==> src/rtl/fetch_sequencer.sv <==
`default_nettype none
// ============================================================================
// Module   : fetch_sequencer
// Purpose  : Instruction fetch front end. Owns the program counter, presents
//            it to a combinational-read instruction memory, latches the
//            returned word into a fetch register and hands it to decode over
//            a valid/ready handshake. Services branch redirects (flush plus
//            new PC) and stops fetching on the halt opcode.
// Ports    : clock, reset_n         - clock / async active-low reset
//            run                    - fetch enable (level)
//            imem_address           - current PC to instruction memory
//            imem_instruction       - memory read data (same cycle)
//            out_valid/out_ready    - handshake to decode
//            out_instruction/out_pc - fetched word and its address
//            branch_taken/target    - one-cycle redirect request
//            halted                 - sequencer is halted
//            addr_error             - sticky, redirect target out of range
//            fetch_count/stall_count- perf counters (FETCH_PERF_EN only)
// Options  : `define FETCH_PERF_EN adds saturating fetch/stall counters.
// Revision : 1.0 - initial release
// ============================================================================
module fetch_sequencer #(
    parameter int         ADDR_WIDTH  = 10,
    parameter int         INSTR_WIDTH = 10,
    parameter int         LAST_ADDR   = 32,
    parameter logic [2:0] HALT_OPCODE = 3'b111
) (
    input  logic                   clock,
    input  logic                   reset_n,
    input  logic                   run,
    output logic [ADDR_WIDTH-1:0]  imem_address,
    input  logic [INSTR_WIDTH-1:0] imem_instruction,
    output logic                   out_valid,
    input  logic                   out_ready,
    output logic [INSTR_WIDTH-1:0] out_instruction,
    output logic [ADDR_WIDTH-1:0]  out_pc,
    input  logic                   branch_taken,
    input  logic [ADDR_WIDTH-1:0]  branch_target,
    output logic                   halted,
    output logic                   addr_error
`ifdef FETCH_PERF_EN
    ,
    output logic [15:0]            fetch_count,
    output logic [15:0]            stall_count
`endif
);

    localparam logic [ADDR_WIDTH-1:0] c_last_addr = ADDR_WIDTH'(LAST_ADDR);

    typedef enum logic [1:0] {
        ST_IDLE   = 2'd0,
        ST_FETCH  = 2'd1,
        ST_HALTED = 2'd2
    } state_t;

    state_t                 r_state;
    state_t                 w_state_next;
    logic [ADDR_WIDTH-1:0]  r_pc;
    logic [ADDR_WIDTH-1:0]  w_pc_next;
    logic                   r_valid;
    logic                   w_valid_next;
    logic [INSTR_WIDTH-1:0] r_instr;
    logic [INSTR_WIDTH-1:0] w_instr_next;
    logic [ADDR_WIDTH-1:0]  r_out_pc;
    logic [ADDR_WIDTH-1:0]  w_out_pc_next;
    logic                   r_addr_error;
    logic                   w_addr_error_next;

    logic                   w_redirect;
    logic                   w_target_bad;
    logic                   w_is_halt;
    logic                   w_advance;
    logic [ADDR_WIDTH-1:0]  w_pc_inc;

    // Redirects are ignored until the sequencer has left IDLE.
    assign w_redirect   = branch_taken && (r_state != ST_IDLE);
    assign w_target_bad = branch_target > c_last_addr;
    assign w_is_halt    = imem_instruction[INSTR_WIDTH-1 -: 3] == HALT_OPCODE;
    // A redirect in the same cycle pre-empts the fetch.
    assign w_advance    = (r_state == ST_FETCH) && !branch_taken && run
                          && (!r_valid || out_ready);
    assign w_pc_inc     = (r_pc == c_last_addr) ? '0 : r_pc + ADDR_WIDTH'(1);

    // ------------------------------------------------------------------------
    // State and datapath registers
    // ------------------------------------------------------------------------
    always_ff @(posedge clock or negedge reset_n) begin
        if (!reset_n) begin
            r_state      <= ST_IDLE;
            r_pc         <= '0;
            r_valid      <= 1'b0;
            r_instr      <= '0;
            r_out_pc     <= '0;
            r_addr_error <= 1'b0;
        end else begin
            r_state      <= w_state_next;
            r_pc         <= w_pc_next;
            r_valid      <= w_valid_next;
            r_instr      <= w_instr_next;
            r_out_pc     <= w_out_pc_next;
            r_addr_error <= w_addr_error_next;
        end
    end

    // ------------------------------------------------------------------------
    // Next-state / datapath control
    // ------------------------------------------------------------------------
    always_comb begin
        w_state_next      = r_state;
        w_pc_next         = r_pc;
        w_valid_next      = r_valid;
        w_instr_next      = r_instr;
        w_out_pc_next     = r_out_pc;
        w_addr_error_next = r_addr_error;

        case (r_state)
            ST_IDLE: begin
                // The transition cycle itself performs no fetch.
                if (run) begin
                    w_state_next = ST_FETCH;
                end
            end

            ST_FETCH, ST_HALTED: begin
                if (w_redirect) begin
                    // Flush regardless of out_ready.
                    w_valid_next = 1'b0;
                    if (w_target_bad) begin
                        w_addr_error_next = 1'b1;
                        w_state_next      = ST_HALTED;
                    end else begin
                        w_pc_next    = branch_target;
                        w_state_next = ST_FETCH;
                    end
                end else if (w_advance) begin
                    w_instr_next  = imem_instruction;
                    w_out_pc_next = r_pc;
                    w_valid_next  = 1'b1;
                    if (w_is_halt) begin
                        // Halt word is still delivered; PC parks on it.
                        w_state_next = ST_HALTED;
                    end else begin
                        w_pc_next = w_pc_inc;
                    end
                end else if (out_ready && (r_state == ST_HALTED || !run)) begin
                    // Drain the fetch register when no new word replaces it.
                    w_valid_next = 1'b0;
                end
            end

            default: begin
                w_state_next = ST_IDLE;
            end
        endcase
    end

    assign imem_address    = r_pc;
    assign out_valid       = r_valid;
    assign out_instruction = r_instr;
    assign out_pc          = r_out_pc;
    assign halted          = (r_state == ST_HALTED);
    assign addr_error      = r_addr_error;

`ifdef FETCH_PERF_EN
    // ------------------------------------------------------------------------
    // Saturating performance counters; only FETCH-state activity is counted.
    // ------------------------------------------------------------------------
    logic [15:0] r_fetch_count;
    logic [15:0] r_stall_count;
    logic        w_stall;

    assign w_stall = (r_state == ST_FETCH) && run && r_valid && !out_ready;

    always_ff @(posedge clock or negedge reset_n) begin
        if (!reset_n) begin
            r_fetch_count <= '0;
            r_stall_count <= '0;
        end else begin
            if (w_advance && (r_fetch_count != 16'hFFFF)) begin
                r_fetch_count <= r_fetch_count + 16'd1;
            end
            if (w_stall && (r_stall_count != 16'hFFFF)) begin
                r_stall_count <= r_stall_count + 16'd1;
            end
        end
    end

    assign fetch_count = r_fetch_count;
    assign stall_count = r_stall_count;
`endif

endmodule
`default_nettype wire
==> config.mk <==
export PLATFORM = ihp-sg13g2
export DESIGN_NAME = fetch_sequencer
export DESIGN_NICKNAME = d
export VERILOG_FILES = /design/src/rtl/fetch_sequencer.sv
export SDC_FILE = /design/constraint.sdc
export NUM_CORES = 1
export LEC_CHECK = 0
export BUFFER_PORTS_ARGS = -buffer_cell sg13g2_buf_2
export CAP_MARGIN = 20
export CORE_MARGIN = 20
export CORE_UTILIZATION = 45
export CTS_CLUSTER_SIZE = 6
export DETAILED_ROUTE_END_ITERATION = 16
export GPL_ROUTABILITY_DRIVEN = 0
export PLACE_DENSITY = 0.81
export SYNTH_ARGS = -nofsm -noshare
export SYNTH_HDL_FRONTEND = slang
export SYNTH_SLANG_ARGS = --single-unit
==> constraint.sdc <==
create_clock -name clock -period 0.98 [get_ports clock]
set_input_delay 0.196 -clock clock [delete_from_list [all_inputs] [get_ports clock]]
set_output_delay 0.196 -clock clock [all_outputs]
set_load 0.05 [all_outputs]
# == Word-level counts from Yosys, hierarchy flattened ==
# Index checks and enable logic that the tools add are counted.
# word_totals
out_inout_bits,33
wordCells,52
input_bits,25
ff_bits,34
# classes
n_reduce_logical,20
eq_ne,9
mux,14
n_bitwise,1
add_sub_neg,1
order_cmp,1
# op_table
cell,n
two-way mux 10 bit,5
"adder 10 x 1 -> 10 bit, second input constant",1
"equality test 10 x 6 -> 1 bit, second input constant",1
"> comparator 10 x 6 -> 1 bit, second input constant",1
two-way mux 2 bit,5
AND reduction 3 bit,3
"inequality test 2 bit, second input constant",3
"inequality test 3 bit, second input constant",2
logical AND 1 bit,5
case mux 2 bit (2 select lines),1
AND reduction 4 bit,1
nonzero test 2 bit,2
"equality test 3 bit, second input constant",1
zero test 1 bit,3
two-way mux 1 bit,3
nonzero test 3 bit,1
"equality test 2 x 1 -> 1 bit, second input constant",1
"equality test 2 bit, second input constant",1
zero test 2 bit,1
logical OR 1 bit,2
AND reduction 2 bit,1
OR reduction 2 bit,1
NOT 1 bit,1

# == Depth between registers and ports, before layout ==
# Gate-level depths: netlist (run 1).
# logic_depth
ltp_word,7
ltp_mapped,7

# == Worst setup path after synthesis (run 1) ==
# OpenSTA, ideal clock, no wires.
# synth_path
path_kind,register to register
startpoint,register r_pc[0] (netlist: imem_address[0])
endpoint,register r_pc[7] (netlist: imem_address[7])
setup_time_ns,0.128
path_buffers,0
stages_incl_launch_ff,6
arrival_ns,1.058
slack_ns,-0.206
synth_period_minus_slack_ns,1.186
cell_sequence,dfrbpq_1 and4_1 and4_1 nand3_1 mux2_1 o21ai_1
# synth_via
elab_chain_cells,5
elab_cells_between_ends,6
cone_classes,add/sub (1); eq/ne (1); mux (4)
# synth_rtl
item,line_no,rtl
from (decl),58,logic [ADDR_WIDTH-1:0] r_pc;
from (signal assigned),97,r_pc <= w_pc_next;
adder 10 x 1 -> 10 bit or equality test 10 x 6 -> 1 bit (tied branches),82,assign w_pc_inc = (r_pc == c_last_addr) ? '0 : r_pc + ADDR_WIDTH'(1);
two-way mux 10 bit *,82,
two-way mux 10 bit *,139,if (w_is_halt) begin
two-way mux 10 bit *,135,end else if (w_advance) begin
two-way mux 10 bit *,125,if (w_redirect) begin
# Mark *: on every way between the ends. The rest lies on a longest branch, timed or not. The select of a mux whose other input is x is not followed.
# A chain may end at the register's enable or synchronous reset.

# == Worst setup path after layout (run 1) ==
# layout_path
startpoint,register r_state[1]
endpoint,register r_pc[7] (netlist: imem_address[7])
# layout_via
elab_chain_cells,6
elab_cells_between_ends,13
cone_classes,eq/ne (4); mux (1); reduce/logical (8)
# layout_rtl
item,line_no,rtl
from (decl),56,state_t r_state;
from (signal assigned),96,r_state <= w_state_next;
equality test 2 x 1 -> 1 bit,"80, 116",
logical AND 1 bit (2 in a row),80,assign w_advance = (r_state == ST_FETCH) && !branch_taken && run
logical AND 1 bit,81,&& (!r_valid || out_ready);
nonzero test 2 bit (no line),n/a,
AND reduction 4 bit (no line),n/a,
# Parallel ways exist; a longest one is shown, timed or not.

==> impl_metrics.json, run 1 <==
{
  "synth_xor_area_frac": 0.00488,
  "clock_sinks": 34,
  "p_per_area_nw_per_um2": 1490,
  "grt_pass1_wl_um": 10500,
  "clk_latency_ns": 0.22,
  "cts_buffers": 9,
  "crit_arrival_ns": 1.19,
  "syn_avg_cell_area_um2": 19.6,
  "hpwl_um": 5370,
  "cts-root-buf": "buf_4",
  "fin_area_um2": 4340,
  "grt_max_degree": 9,
  "antenna_found_initial": 0,
  "post-route-min-period_ns": 1.09,
  "worstSetupPathType": "flip-flop to flip-flop",
  "ant_nets": 0,
  "worst-path-max-fanout": 5,
  "drive_gt1_frac": 0.323,
  "antenna_cells": 0,
  "dpl-instance-area_um2": 3980,
  "violations": "negative setup slack",
  "start_util": 0.485,
  "rows": 20,
  "setup_viol_count_final": 32,
  "finalHoldViolations": 0,
  "r2r_start": "r_state[1]$_DFFE_PN0P_",
  "num_tap_cells": 0,
  "synthTopCellsByArea": "dfrbpq_1 (56%), mux2_1 (13%), o21ai_1 (5.5%), a21oi_1 (2.1%), inv_1 (1.8%)",
  "slew_viol_final": 0,
  "layout.nets": 314,
  "max-vdd-ir-drop_uv": 15400,
  "wl_per_cell_um": 23.7,
  "io_pins": 58,
  "fin_ws_ns": -0.112,
  "synth_comb_area_leader": "simple AND/OR/NAND/NOR gates",
  "grtUsageTotal": 0.0668,
  "fin_hold_ws_ns": 0.165,
  "drv_cap": 0,
  "synth.distinct_cells": 26,
  "critPathCaptureType": "flip-flop",
  "synth_area_um2": 2970,
  "power.leakage_uw": 0.143,
  "synthToLayoutAreaGrowth_pct": 45.8,
  "required_ns": 1.08,
  "dr.pass1.iters": 4,
  "slew_headroom": 0.902,
  "cts_hold_buffers": 0,
  "muxShareOfSynthArea": 0.128,
  "drv_fanout": 0,
  "io_buffers": 57,
  "wl_um": 6970,
  "synth_top_area_cell": "dfrbpq_1",
  "cp-start-kind": "flip-flop",
  "synth_top_area_share": 0.560,
  "synth_seq_cells": 34,
  "h-tree-depth": 3,
  "vias": 1619,
  "grt_overflow": 0,
  "yosysWarnings": 1,
  "synth_cells": 152,
  "synth_compound_area_frac": 0.117,
  "coreArea_um2": 6130,
  "die_h_um": 121,
  "viasPerCell": 5.51,
  "outcome": "finished, violations left",
  "fin_crit_sh": 1.11,
  "timing.fmax_mhz": 916,
  "hold_class": "input pin to flip-flop",
  "clk_pin_slew_ns": 0.04,
  "synth-simple-area-share": 0.152,
  "cts_tree": "built",
  "seq_area_frac_synth": 0.560,
  "rsz0062_at_grt": "yes",
  "fin_skew_ns": 0.00686,
  "worst_pin_slew_ns": 0.245,
  "drtIter0Drc": 133,
  "dieWidth_um": 121,
  "hp-start": "imem_instruction[0]",
  "synth_fp_nets": 177,
  "n_fill_cell": 291,
  "crit_start": "r_state[1]$_DFFE_PN0P_",
  "dieArea_um2": 14700,
  "clockBufferDepth": 2,
  "drc": 0,
  "grt_pass1_vias": 1664
}
==> metrics by stage <==
stage	setup slack [ns]	power [µW]	utilization	cells	setup TNS, ns
6_report	-0.112	6460	0.707	294	-2.57
5_1_grt	-0.182	6770	0.707	294	-4.49
4_1_cts	-0.0670	6420	0.696	291	-1.16
3_5_place_dp	-0.188	5570	0.648	266	-3.62
3_3_place_gp	-0.178	5510	0.648	266	-3.38
2_1_floorplan	-0.0813	4530	-	152	-1.60
==> registers in the layout, indices dropped and copies added (netlist names) <==
| name | count |
|---|---|
| addr_error | 1 |
| imem_address | 10 |
| out_pc | 10 |
| r_state | 2 |
| out_valid | 1 |
| out_instruction | 10 |
==> worst max-delay path: stages, from the launching register on <==
cell      delay, ns
dfrbpq_2       0.20
nand3b_1       0.14
nor3_2         0.16
buf_2          0.12
buf_8          0.08
nand3_1        0.07
mux2_1         0.12
o21ai_1        0.07
==> report_power, final <==
| part | switching (µW) | total [µW] | internal (µW) |
|---|---|---|---|
| registers | 237 | 2890 | 2650 |
| logic | 1740 | 2860 | 1120 |
| clock network | 344 | 710 | 366 |
==> cell families (layout without fill, tap and decap cells) <==
| logic type | Yosys count | in the layout |
|---|---|---|
| compound gates | 35 | 35 |
| xor+xnor | 1 | 1 |
| buf+inv | 16 | 158 |
| flops | 34 | 34 |
| mux | 21 | 21 |
| simple gates | 45 | 45 |
==> Yosys cell counts <==
master	count
o21ai_1	18
and4_1	2
or4_1	3
nand2_1	3
buf_4	2
nor2_1	5
and3_1	1
nor4_1	4
mux2_1	21
nand2b_1	3
or2_1	3
a21o_1	3
inv_1	10
a221oi_1	2
nand3_1	5
nor2b_1	4
nand4_1	5
nor3_2	1
xnor2_1	1
a22oi_1	5
dfrbpq_1	34
and2_1	4
nor3_1	1
nand3b_1	1
a21oi_1	7
buf_1	4
==> cells in the final DEF, fill, tap and decap left out, types with 2 or more instances in the layout <==
master     n
dfrbpq_1  25
buf_1     62
buf_4     11
and4_1     2
dfrbpq_2   9
or2_1      3
mux2_1    21
nand2b_1   2
inv_1     15
buf_8      5
nand2_1    3
nor4_1     3
a21o_1     3
nand4_1    5
a221oi_1   2
a21oi_1    6
nand3_1    5
a22oi_1    5
nor2b_1    4
and2_1     4
o21ai_1   18
buf_2     63
nor2_1     4
or4_1      3
==> worst paths after layout <==
path | slack (ns) | endpoint | cells past startpoint
max | -0.11 | imem_address[7]$_DFFE_PN0P_ | 7
min | 0.17 | out_instruction[0]$_DFFE_PN0P_ | 2
max reg2reg | -0.11 | imem_address[7]$_DFFE_PN0P_ | 7
min reg2reg | 0.31 | addr_error$_DFFE_PN0P_ | 1
max in group asynchronous | 0.50 | out_instruction[5]$_DFFE_PN0P_ | 2
min in group asynchronous | 0.31 | out_instruction[3]$_DFFE_PN0P_ | 2
==> metal layers <==
layer,up-vias,wire [µm],part of all wire,track usage
Metal5,-,0,0,0
Metal4,0,145,0.021,0
Metal3,36,2780,0.40,0.0980
Metal2,721,4040,0.58,0.179
Metal1,862,-,-,-
==> area by class of cell <==
cell class,count,area [µm²],share of cell area
inverters,10,56.2,0.0130
repair buffers,132,1210,0.278
clock buffers,10,138,0.0318
multi-input cells,102,1220,0.282
flip-flops and latches,34,1680,0.388
clock inverters,6,32.7,0.00753
==> what timing repair did <==
action                     CTS  global route
setup endpoints to repair   30            33
hold endpoints to repair     0             0
resized for setup            9             7
pin swaps                    4            13
setup buffers                9             3
Power figures use the tool's default switching activity.
==> inputs of run 2 (changes only) <==
- ABC_AREA: unset -> 1
- ABC_CLOCK_PERIOD_IN_PS: unset -> 980
==> run 2 against run 1 <==
Compared with the run above:
- the flow still finishes with violations (negative setup slack)
- clock skew is 0.0024 ns lower
- cell area grew 0.63%
- combinational power up 8.0%
- die area rose by 1.1%
- non-clock buffer count fell by 16
- global-route usage is 0.37 points lower
- cell count increased by 5.1%
- flip-flop and latch count unchanged
- total power grew 5.7%
- sequential share of layout area down 0.37 points
- register-to-register slack gained 0.04 ns
- critical path type unchanged
- largest cell class unchanged
==> impl_metrics.json, run 2 <==
{
  "clk_latency_ns": 0.22,
  "clock_sinks": 34,
  "setup_viol_count_final": 20,
  "seq_area_frac_synth": 0.551,
  "h-tree-depth": 3,
  "io_pins": 58,
  "synth_area_um2": 3020,
  "drv_fanout": 0,
  "p_total_uw": 6830,
  "ant_nets": 0,
  "cts-root-buf": "buf_4",
  "fin_crit_sh": 1.07,
  "grt_pass1_wl_um": 10100,
  "synth_top_area_share": 0.551,
  "dieArea_um2": 14900,
  "yosysWarnings": 1,
  "wl_per_cell_um": 21.3,
  "drv_cap": 0,
  "die_h_um": 122,
  "dieWidth_um": 122,
  "clockBufferDepth": 2,
  "syn_avg_cell_area_um2": 16.6,
  "tns_ns": -0.847,
  "rows": 20,
  "cts_tree": "built",
  "max-vdd-ir-drop_uv": 30800,
  "antenna_found_initial": 0,
  "grt_pass1_vias": 1658,
  "critPathCaptureType": "flip-flop",
  "layout.nets": 329,
  "coreArea_um2": 6170,
  "rsz0062_at_grt": "yes",
  "synth_top_flop_cell": "dfrbpq_1",
  "finalHoldViolations": 0,
  "num_tap_cells": 0,
  "hpwl_um": 5100,
  "synth.distinct_cells": 26,
  "synth_common_cells": "dfrbpq_1 (34), nand2_1 (34), o21ai_1 (23)",
  "drtIter0Drc": 82,
  "required_ns": 1.09,
  "clk_pin_slew_ns": 0.04,
  "fin_ws_ns": -0.0727,
  "drive_gt1_frac": 0.375,
  "violations": "negative setup slack",
  "synth_seq_cells": 34,
  "fin_skew_ns": 0.00450,
  "outcome": "finished, violations left",
  "hold_class": "input pin to flip-flop",
  "vias": 1610,
  "worst-path-max-fanout": 5,
  "synthToLayoutAreaGrowth_pct": 44.3,
  "grt_overflow": 0,
  "io_buffers": 57,
  "power.leakage_uw": 0.141,
  "synth_cells": 182,
  "timing.fmax_mhz": 950,
  "cts_hold_buffers": 0,
  "dr.pass1.iters": 4,
  "worst_pin_slew_ns": 0.224,
  "synth_fp_nets": 207,
  "crit_arrival_ns": 1.16,
  "drc": 0,
  "slew_headroom": 0.911,
  "synth_top_area_cell": "dfrbpq_1",
  "grt_max_degree": 9,
  "viasPerCell": 5.21,
  "start_util": 0.490,
  "slew_viol_final": 0,
  "wl_um": 6580,
  "grtUsageTotal": 0.0631,
  "final_common_cell": "buf_2",
  "synthTopCellsByArea": "dfrbpq_1 (55%), nand2_1 (8.2%), mux2_1 (7.8%), o21ai_1 (6.9%), inv_1 (3.6%)",
  "cp-start-kind": "flip-flop",
  "cts_buffers": 9,
  "p_per_area_nw_per_um2": 1570,
  "worstSetupPathType": "flip-flop to flip-flop",
  "antenna_cells": 0,
  "n_fill_cell": 310,
  "post-route-min-period_ns": 1.05,
  "most-common-layout-cells": "buf_2 (66), buf_1 (43), dfrbpq_1 (28)"
}
==> run 2: final timing paths <==
kind | start | end | slack (ns) | cells after the start
worst max-delay path | r_state[0]$_DFFE_PN0P_ | imem_address[6]$_DFFE_PN0P_ | -0.07 | 8
worst min-delay path | imem_instruction[6] | out_instruction[6]$_DFFE_PN0P_ | 0.17 | 2
worst max register to register | r_state[0]$_DFFE_PN0P_ | imem_address[6]$_DFFE_PN0P_ | -0.07 | 8
worst min register to register | out_pc[1]$_DFFE_PN0P_ | out_pc[1]$_DFFE_PN0P_ | 0.29 | 2
max in group asynchronous | reset_n | out_instruction[4]$_DFFE_PN0P_ | 0.47 | 2
min in group asynchronous | reset_n | out_instruction[1]$_DFFE_PN0P_ | 0.22 | 1
==> run 2: timing repair <==
action,CTS,global route
pin swaps,6,8
setup endpoints to repair,25,28
setup buffers,8,3
hold endpoints to repair,0,0
gates resized for setup,18,15
==> run 2: per-stage QoR <==
stage	hold WS (ns)	util	setup WS, ns	area, µm²	cells
global route	0.143	0.707	-0.154	4360	309
floorplan	0.284	-	-0.153	3060	182
detailed placement	0.279	0.638	-0.131	3930	287
global placement	0.276	0.638	-0.119	3930	287
finish	0.170	0.707	-0.0727	4360	309
CTS	0.154	0.689	-0.0611	4250	310
==> run 2: per-layer routing <==
layer | track usage | routed length [µm] | vias up
Metal5 | 0 | 0 | -
Metal1 | - | - | 882
Metal3 | 0.107 | 3090 | 16
Metal2 | 0.151 | 3410 | 712
Metal4 | 0 | 73 | 0
==> run 2: final cells by class <==
class	count	area [µm²]	area share
sequential	34	1680	0.384
clock buffer	10	138	0.0316
timing repair buffer	116	1150	0.263
inverter	21	120	0.0274
multi-input combinational	122	1250	0.286
clock inverter	6	32.7	0.00748
==> run 2: cells by family after synthesis <==
kind of cell,synth area share
XOR/XNOR,0.00480
buffers and inverters,0.0588
AO/OA/AOI/OAI,0.111
multiplexers,0.0780
flip-flops,0.551
AND/OR/NAND/NOR,0.197
==> run 2: where the power goes <==
group / total (µW) / internal, µW / switching [µW]
Combinational: 3090 / 1130 / 1960
Clock: 713 / 366 / 347
Sequential: 3030 / 2780 / 247
Total: 6830 / 4280 / 2550
==> run 2: worst max-delay path, cell delays in order (launching register included) <==
cell and delay (ns):
dfrbpq_1 0.19, nor2b_2 0.11, nand3_1 0.14, nand2_2 0.07
nand2_2 0.05, a21oi_2 0.10, buf_2 0.13, nand3b_1 0.09
nand2_1 0.04
==> inputs of run 3 (changes only) <==
- ABC_CLOCK_PERIOD_IN_PS: 980 -> 950
- SETUP_SLACK_MARGIN: unset -> 0.4
- clock period: 0.98 -> 0.95 ns (I/O delays scaled with it)
==> run 3 against run 2 <==
Compared with the run above:
- maximum frequency decreased by 22%
- die area unchanged
- global-route usage up 3.3 points
- largest power group unchanged
- largest cell class is now buffers
- critical endpoint is now imem_address[9]$_DFFE_PN0P_
- register-to-register slack worse by 0.33 ns
- non-clock buffer count up 51
- flip-flop and latch count unchanged
- clock power increased by 17%
- the run still ends with negative setup slack unresolved
- clock-buffer cell count unchanged
- highest routed layer is now Metal5
- cell area up 31%
- via count rose by 45%
- sequential power up 13%
==> impl_metrics.json, run 3 (synthesis results as in run 2) <==
{
  "cts_hold_buffers": 0,
  "antenna_found_initial": 0,
  "finalHoldViolations": 0,
  "grt_overflow": 0,
  "switching_share": 0.372,
  "crit_arrival_ns": 1.46,
  "dr.pass1.iters": 4,
  "num_tap_cells": 0,
  "dieArea_um2": 14900,
  "ff2ff_path_depth": 9,
  "grt_pass1_wl_um": 15200,
  "r2r-end": "imem_address[9]$_DFFE_PN0P_",
  "synthToLayoutAreaGrowth_pct": 89.4,
  "io_pins": 58,
  "die_h_um": 122,
  "cp-start-kind": "flip-flop",
  "antenna_cells": 0,
  "max-vdd-ir-drop_uv": 21100,
  "cts_buffers": 9,
  "comb_power_share": 0.575,
  "drive_gt1_frac": 0.469,
  "grt_max_degree": 9,
  "p_per_area_nw_per_um2": 1740,
  "clock_sinks": 34,
  "worst-path-max-fanout": 6,
  "coreArea_um2": 6170,
  "io_buffers": 57,
  "hpwl_um": 5470,
  "viasPerCell": 6.48,
  "rows": 20,
  "timing.fmax_mhz": 738,
  "clk_pin_slew_ns": 0.05,
  "hold_class": "input pin to flip-flop",
  "worstPathCellList": "a21oi_1 > nand3_1 > buf_1 > nand2_2 > nand2_2 > a21oi_2 > buf_8 > nand3_1 > nand2_2",
  "drtIter0Drc": 290,
  "clockBufferDepth": 2,
  "p_switching_uw": 3710,
  "critPathCaptureType": "flip-flop",
  "p_seq_frac": 0.342,
  "fin_ws_ns": -0.404,
  "slew_viol_final": 0,
  "pre_cts_ws_ns": -0.152,
  "drv_cap": 0,
  "violations": "negative setup slack",
  "rsz0062_at_grt": "yes",
  "worstSetupPathType": "flip-flop to flip-flop",
  "wl_per_cell_um": 35.8,
  "r2r_slack_ns": -0.40,
  "most-common-layout-cells": "buf_1 (75), buf_8 (42), buf_2 (38)",
  "slew_headroom": 0.923,
  "layout.nets": 380,
  "h-tree-depth": 3,
  "path_common_cell": "nand2_2",
  "cts_tree": "built",
  "cp_slowest_cell": "dfrbpq_2",
  "post-route-min-period_ns": 1.35,
  "p_int_uw": 6270,
  "cts-root-buf": "buf_4",
  "outcome": "finished, violations left",
  "pwr-share-clk": 0.084,
  "required_ns": 1.06,
  "fin_crit_sh": 1.43,
  "r2r_start": "out_valid$_DFFE_PN0P_",
  "power.leakage_uw": 0.114,
  "fin_skew_ns": 0.00607,
  "fin_hold_ws_ns": 0.158,
  "worst_pin_slew_ns": 0.194,
  "vias": 2332,
  "clk_latency_ns": 0.23,
  "start_util": 0.490,
  "final_common_cell": "buf_1",
  "slowest_delay_ns": 0.21,
  "drc": 0,
  "wl_um": 12900,
  "ant_nets": 0,
  "setup_viol_count_final": 35,
  "drv_fanout": 0,
  "crit_start": "out_valid$_DFFE_PN0P_",
  "final_core_util": 0.929,
  "grt_pass1_vias": 2062,
  "p_total_uw": 9980,
  "dieWidth_um": 122,
  "endpoint": "imem_address[9]$_DFFE_PN0P_",
  "grtUsageTotal": 0.0962
}
run 3: cell types whose count changed in the layout (fill, tap and decap cells not counted), sizes merged:
cell,delta
buf,+51
run 3: worst min-delay path by stage:
stage	cells past startpoint	slack, ns	from	to
final	2	0.16	imem_instruction[1]	out_instruction[1]$_DFFE_PN0P_
after global routing	2	0.14	imem_instruction[4]	out_instruction[4]$_DFFE_PN0P_
after CTS	2	0.15	imem_instruction[6]	out_instruction[6]$_DFFE_PN0P_
after detailed placement	2	0.28	addr_error$_DFFE_PN0P_	addr_error$_DFFE_PN0P_
after global placement	2	0.27	addr_error$_DFFE_PN0P_	addr_error$_DFFE_PN0P_
after floorplan	2	0.28	r_state[1]$_DFFE_PN0P_	r_state[1]$_DFFE_PN0P_
run 3: power groups by stage:
stage / sequential, µW / combinational, µW / clock [µW]
5_1_grt: 3430 / 5950 / 886
4_1_cts: 3300 / 4880 / 744
3_3_place_gp: 3100 / 3070 / 0
2_1_floorplan: 4130 / 992 / 0
6_report: 3410 / 5740 / 837
3_5_place_dp: 3120 / 3130 / 0
run 3: cell type report:
| type | count | area (µm²) |
|---|---|---|
| clock buffer | 10 | 138 |
| clock inverter | 6 | 32.7 |
| fill | 122 | 441 |
| inverter | 21 | 120 |
| multi-input combinational | 122 | 1280 |
| sequential | 34 | 1720 |
| timing repair buffer | 167 | 2430 |
run 3: repair_timing:
action / 4_1_cts / 5_1_grt
gates resized for setup: 142 / 29
pin swaps: 9 / 9
endpoints found under the hold margin: 0 / 0
gates cloned: 0 / 0
endpoints found under the setup margin: 67 / 83
setup buffers: 29 / 22
run 3: layer usage:
metal | vias up | track usage | routed length (µm)
Metal2 | 1128 | 0.265 | 5900
Metal1 | 979 | - | -
Metal5 | - | 0 | 21
Metal3 | 223 | 0.129 | 5190
Metal4 | 2 | 0.00878 | 1760
run 3: stage by stage:
stage                     TNS [ns]  instances  area, µm²
after floorplan              -2.11        182       3060
after global placement       -1.79        293       4020
after detailed placement     -2.55        293       4020
after CTS                   -0.920        338       5330
after global routing        -12.32        360       5730
final                        -9.41        360       5730
run 3: worst max-delay path: cells and delay by family, from the launching register on:
family / cells / cell delay [ns]
AO/OA/AOI/OAI: 2 / 0.29
AND/OR/NAND/NOR: 5 / 0.48
buffers and inverters: 2 / 0.26
flip-flops: 1 / 0.21
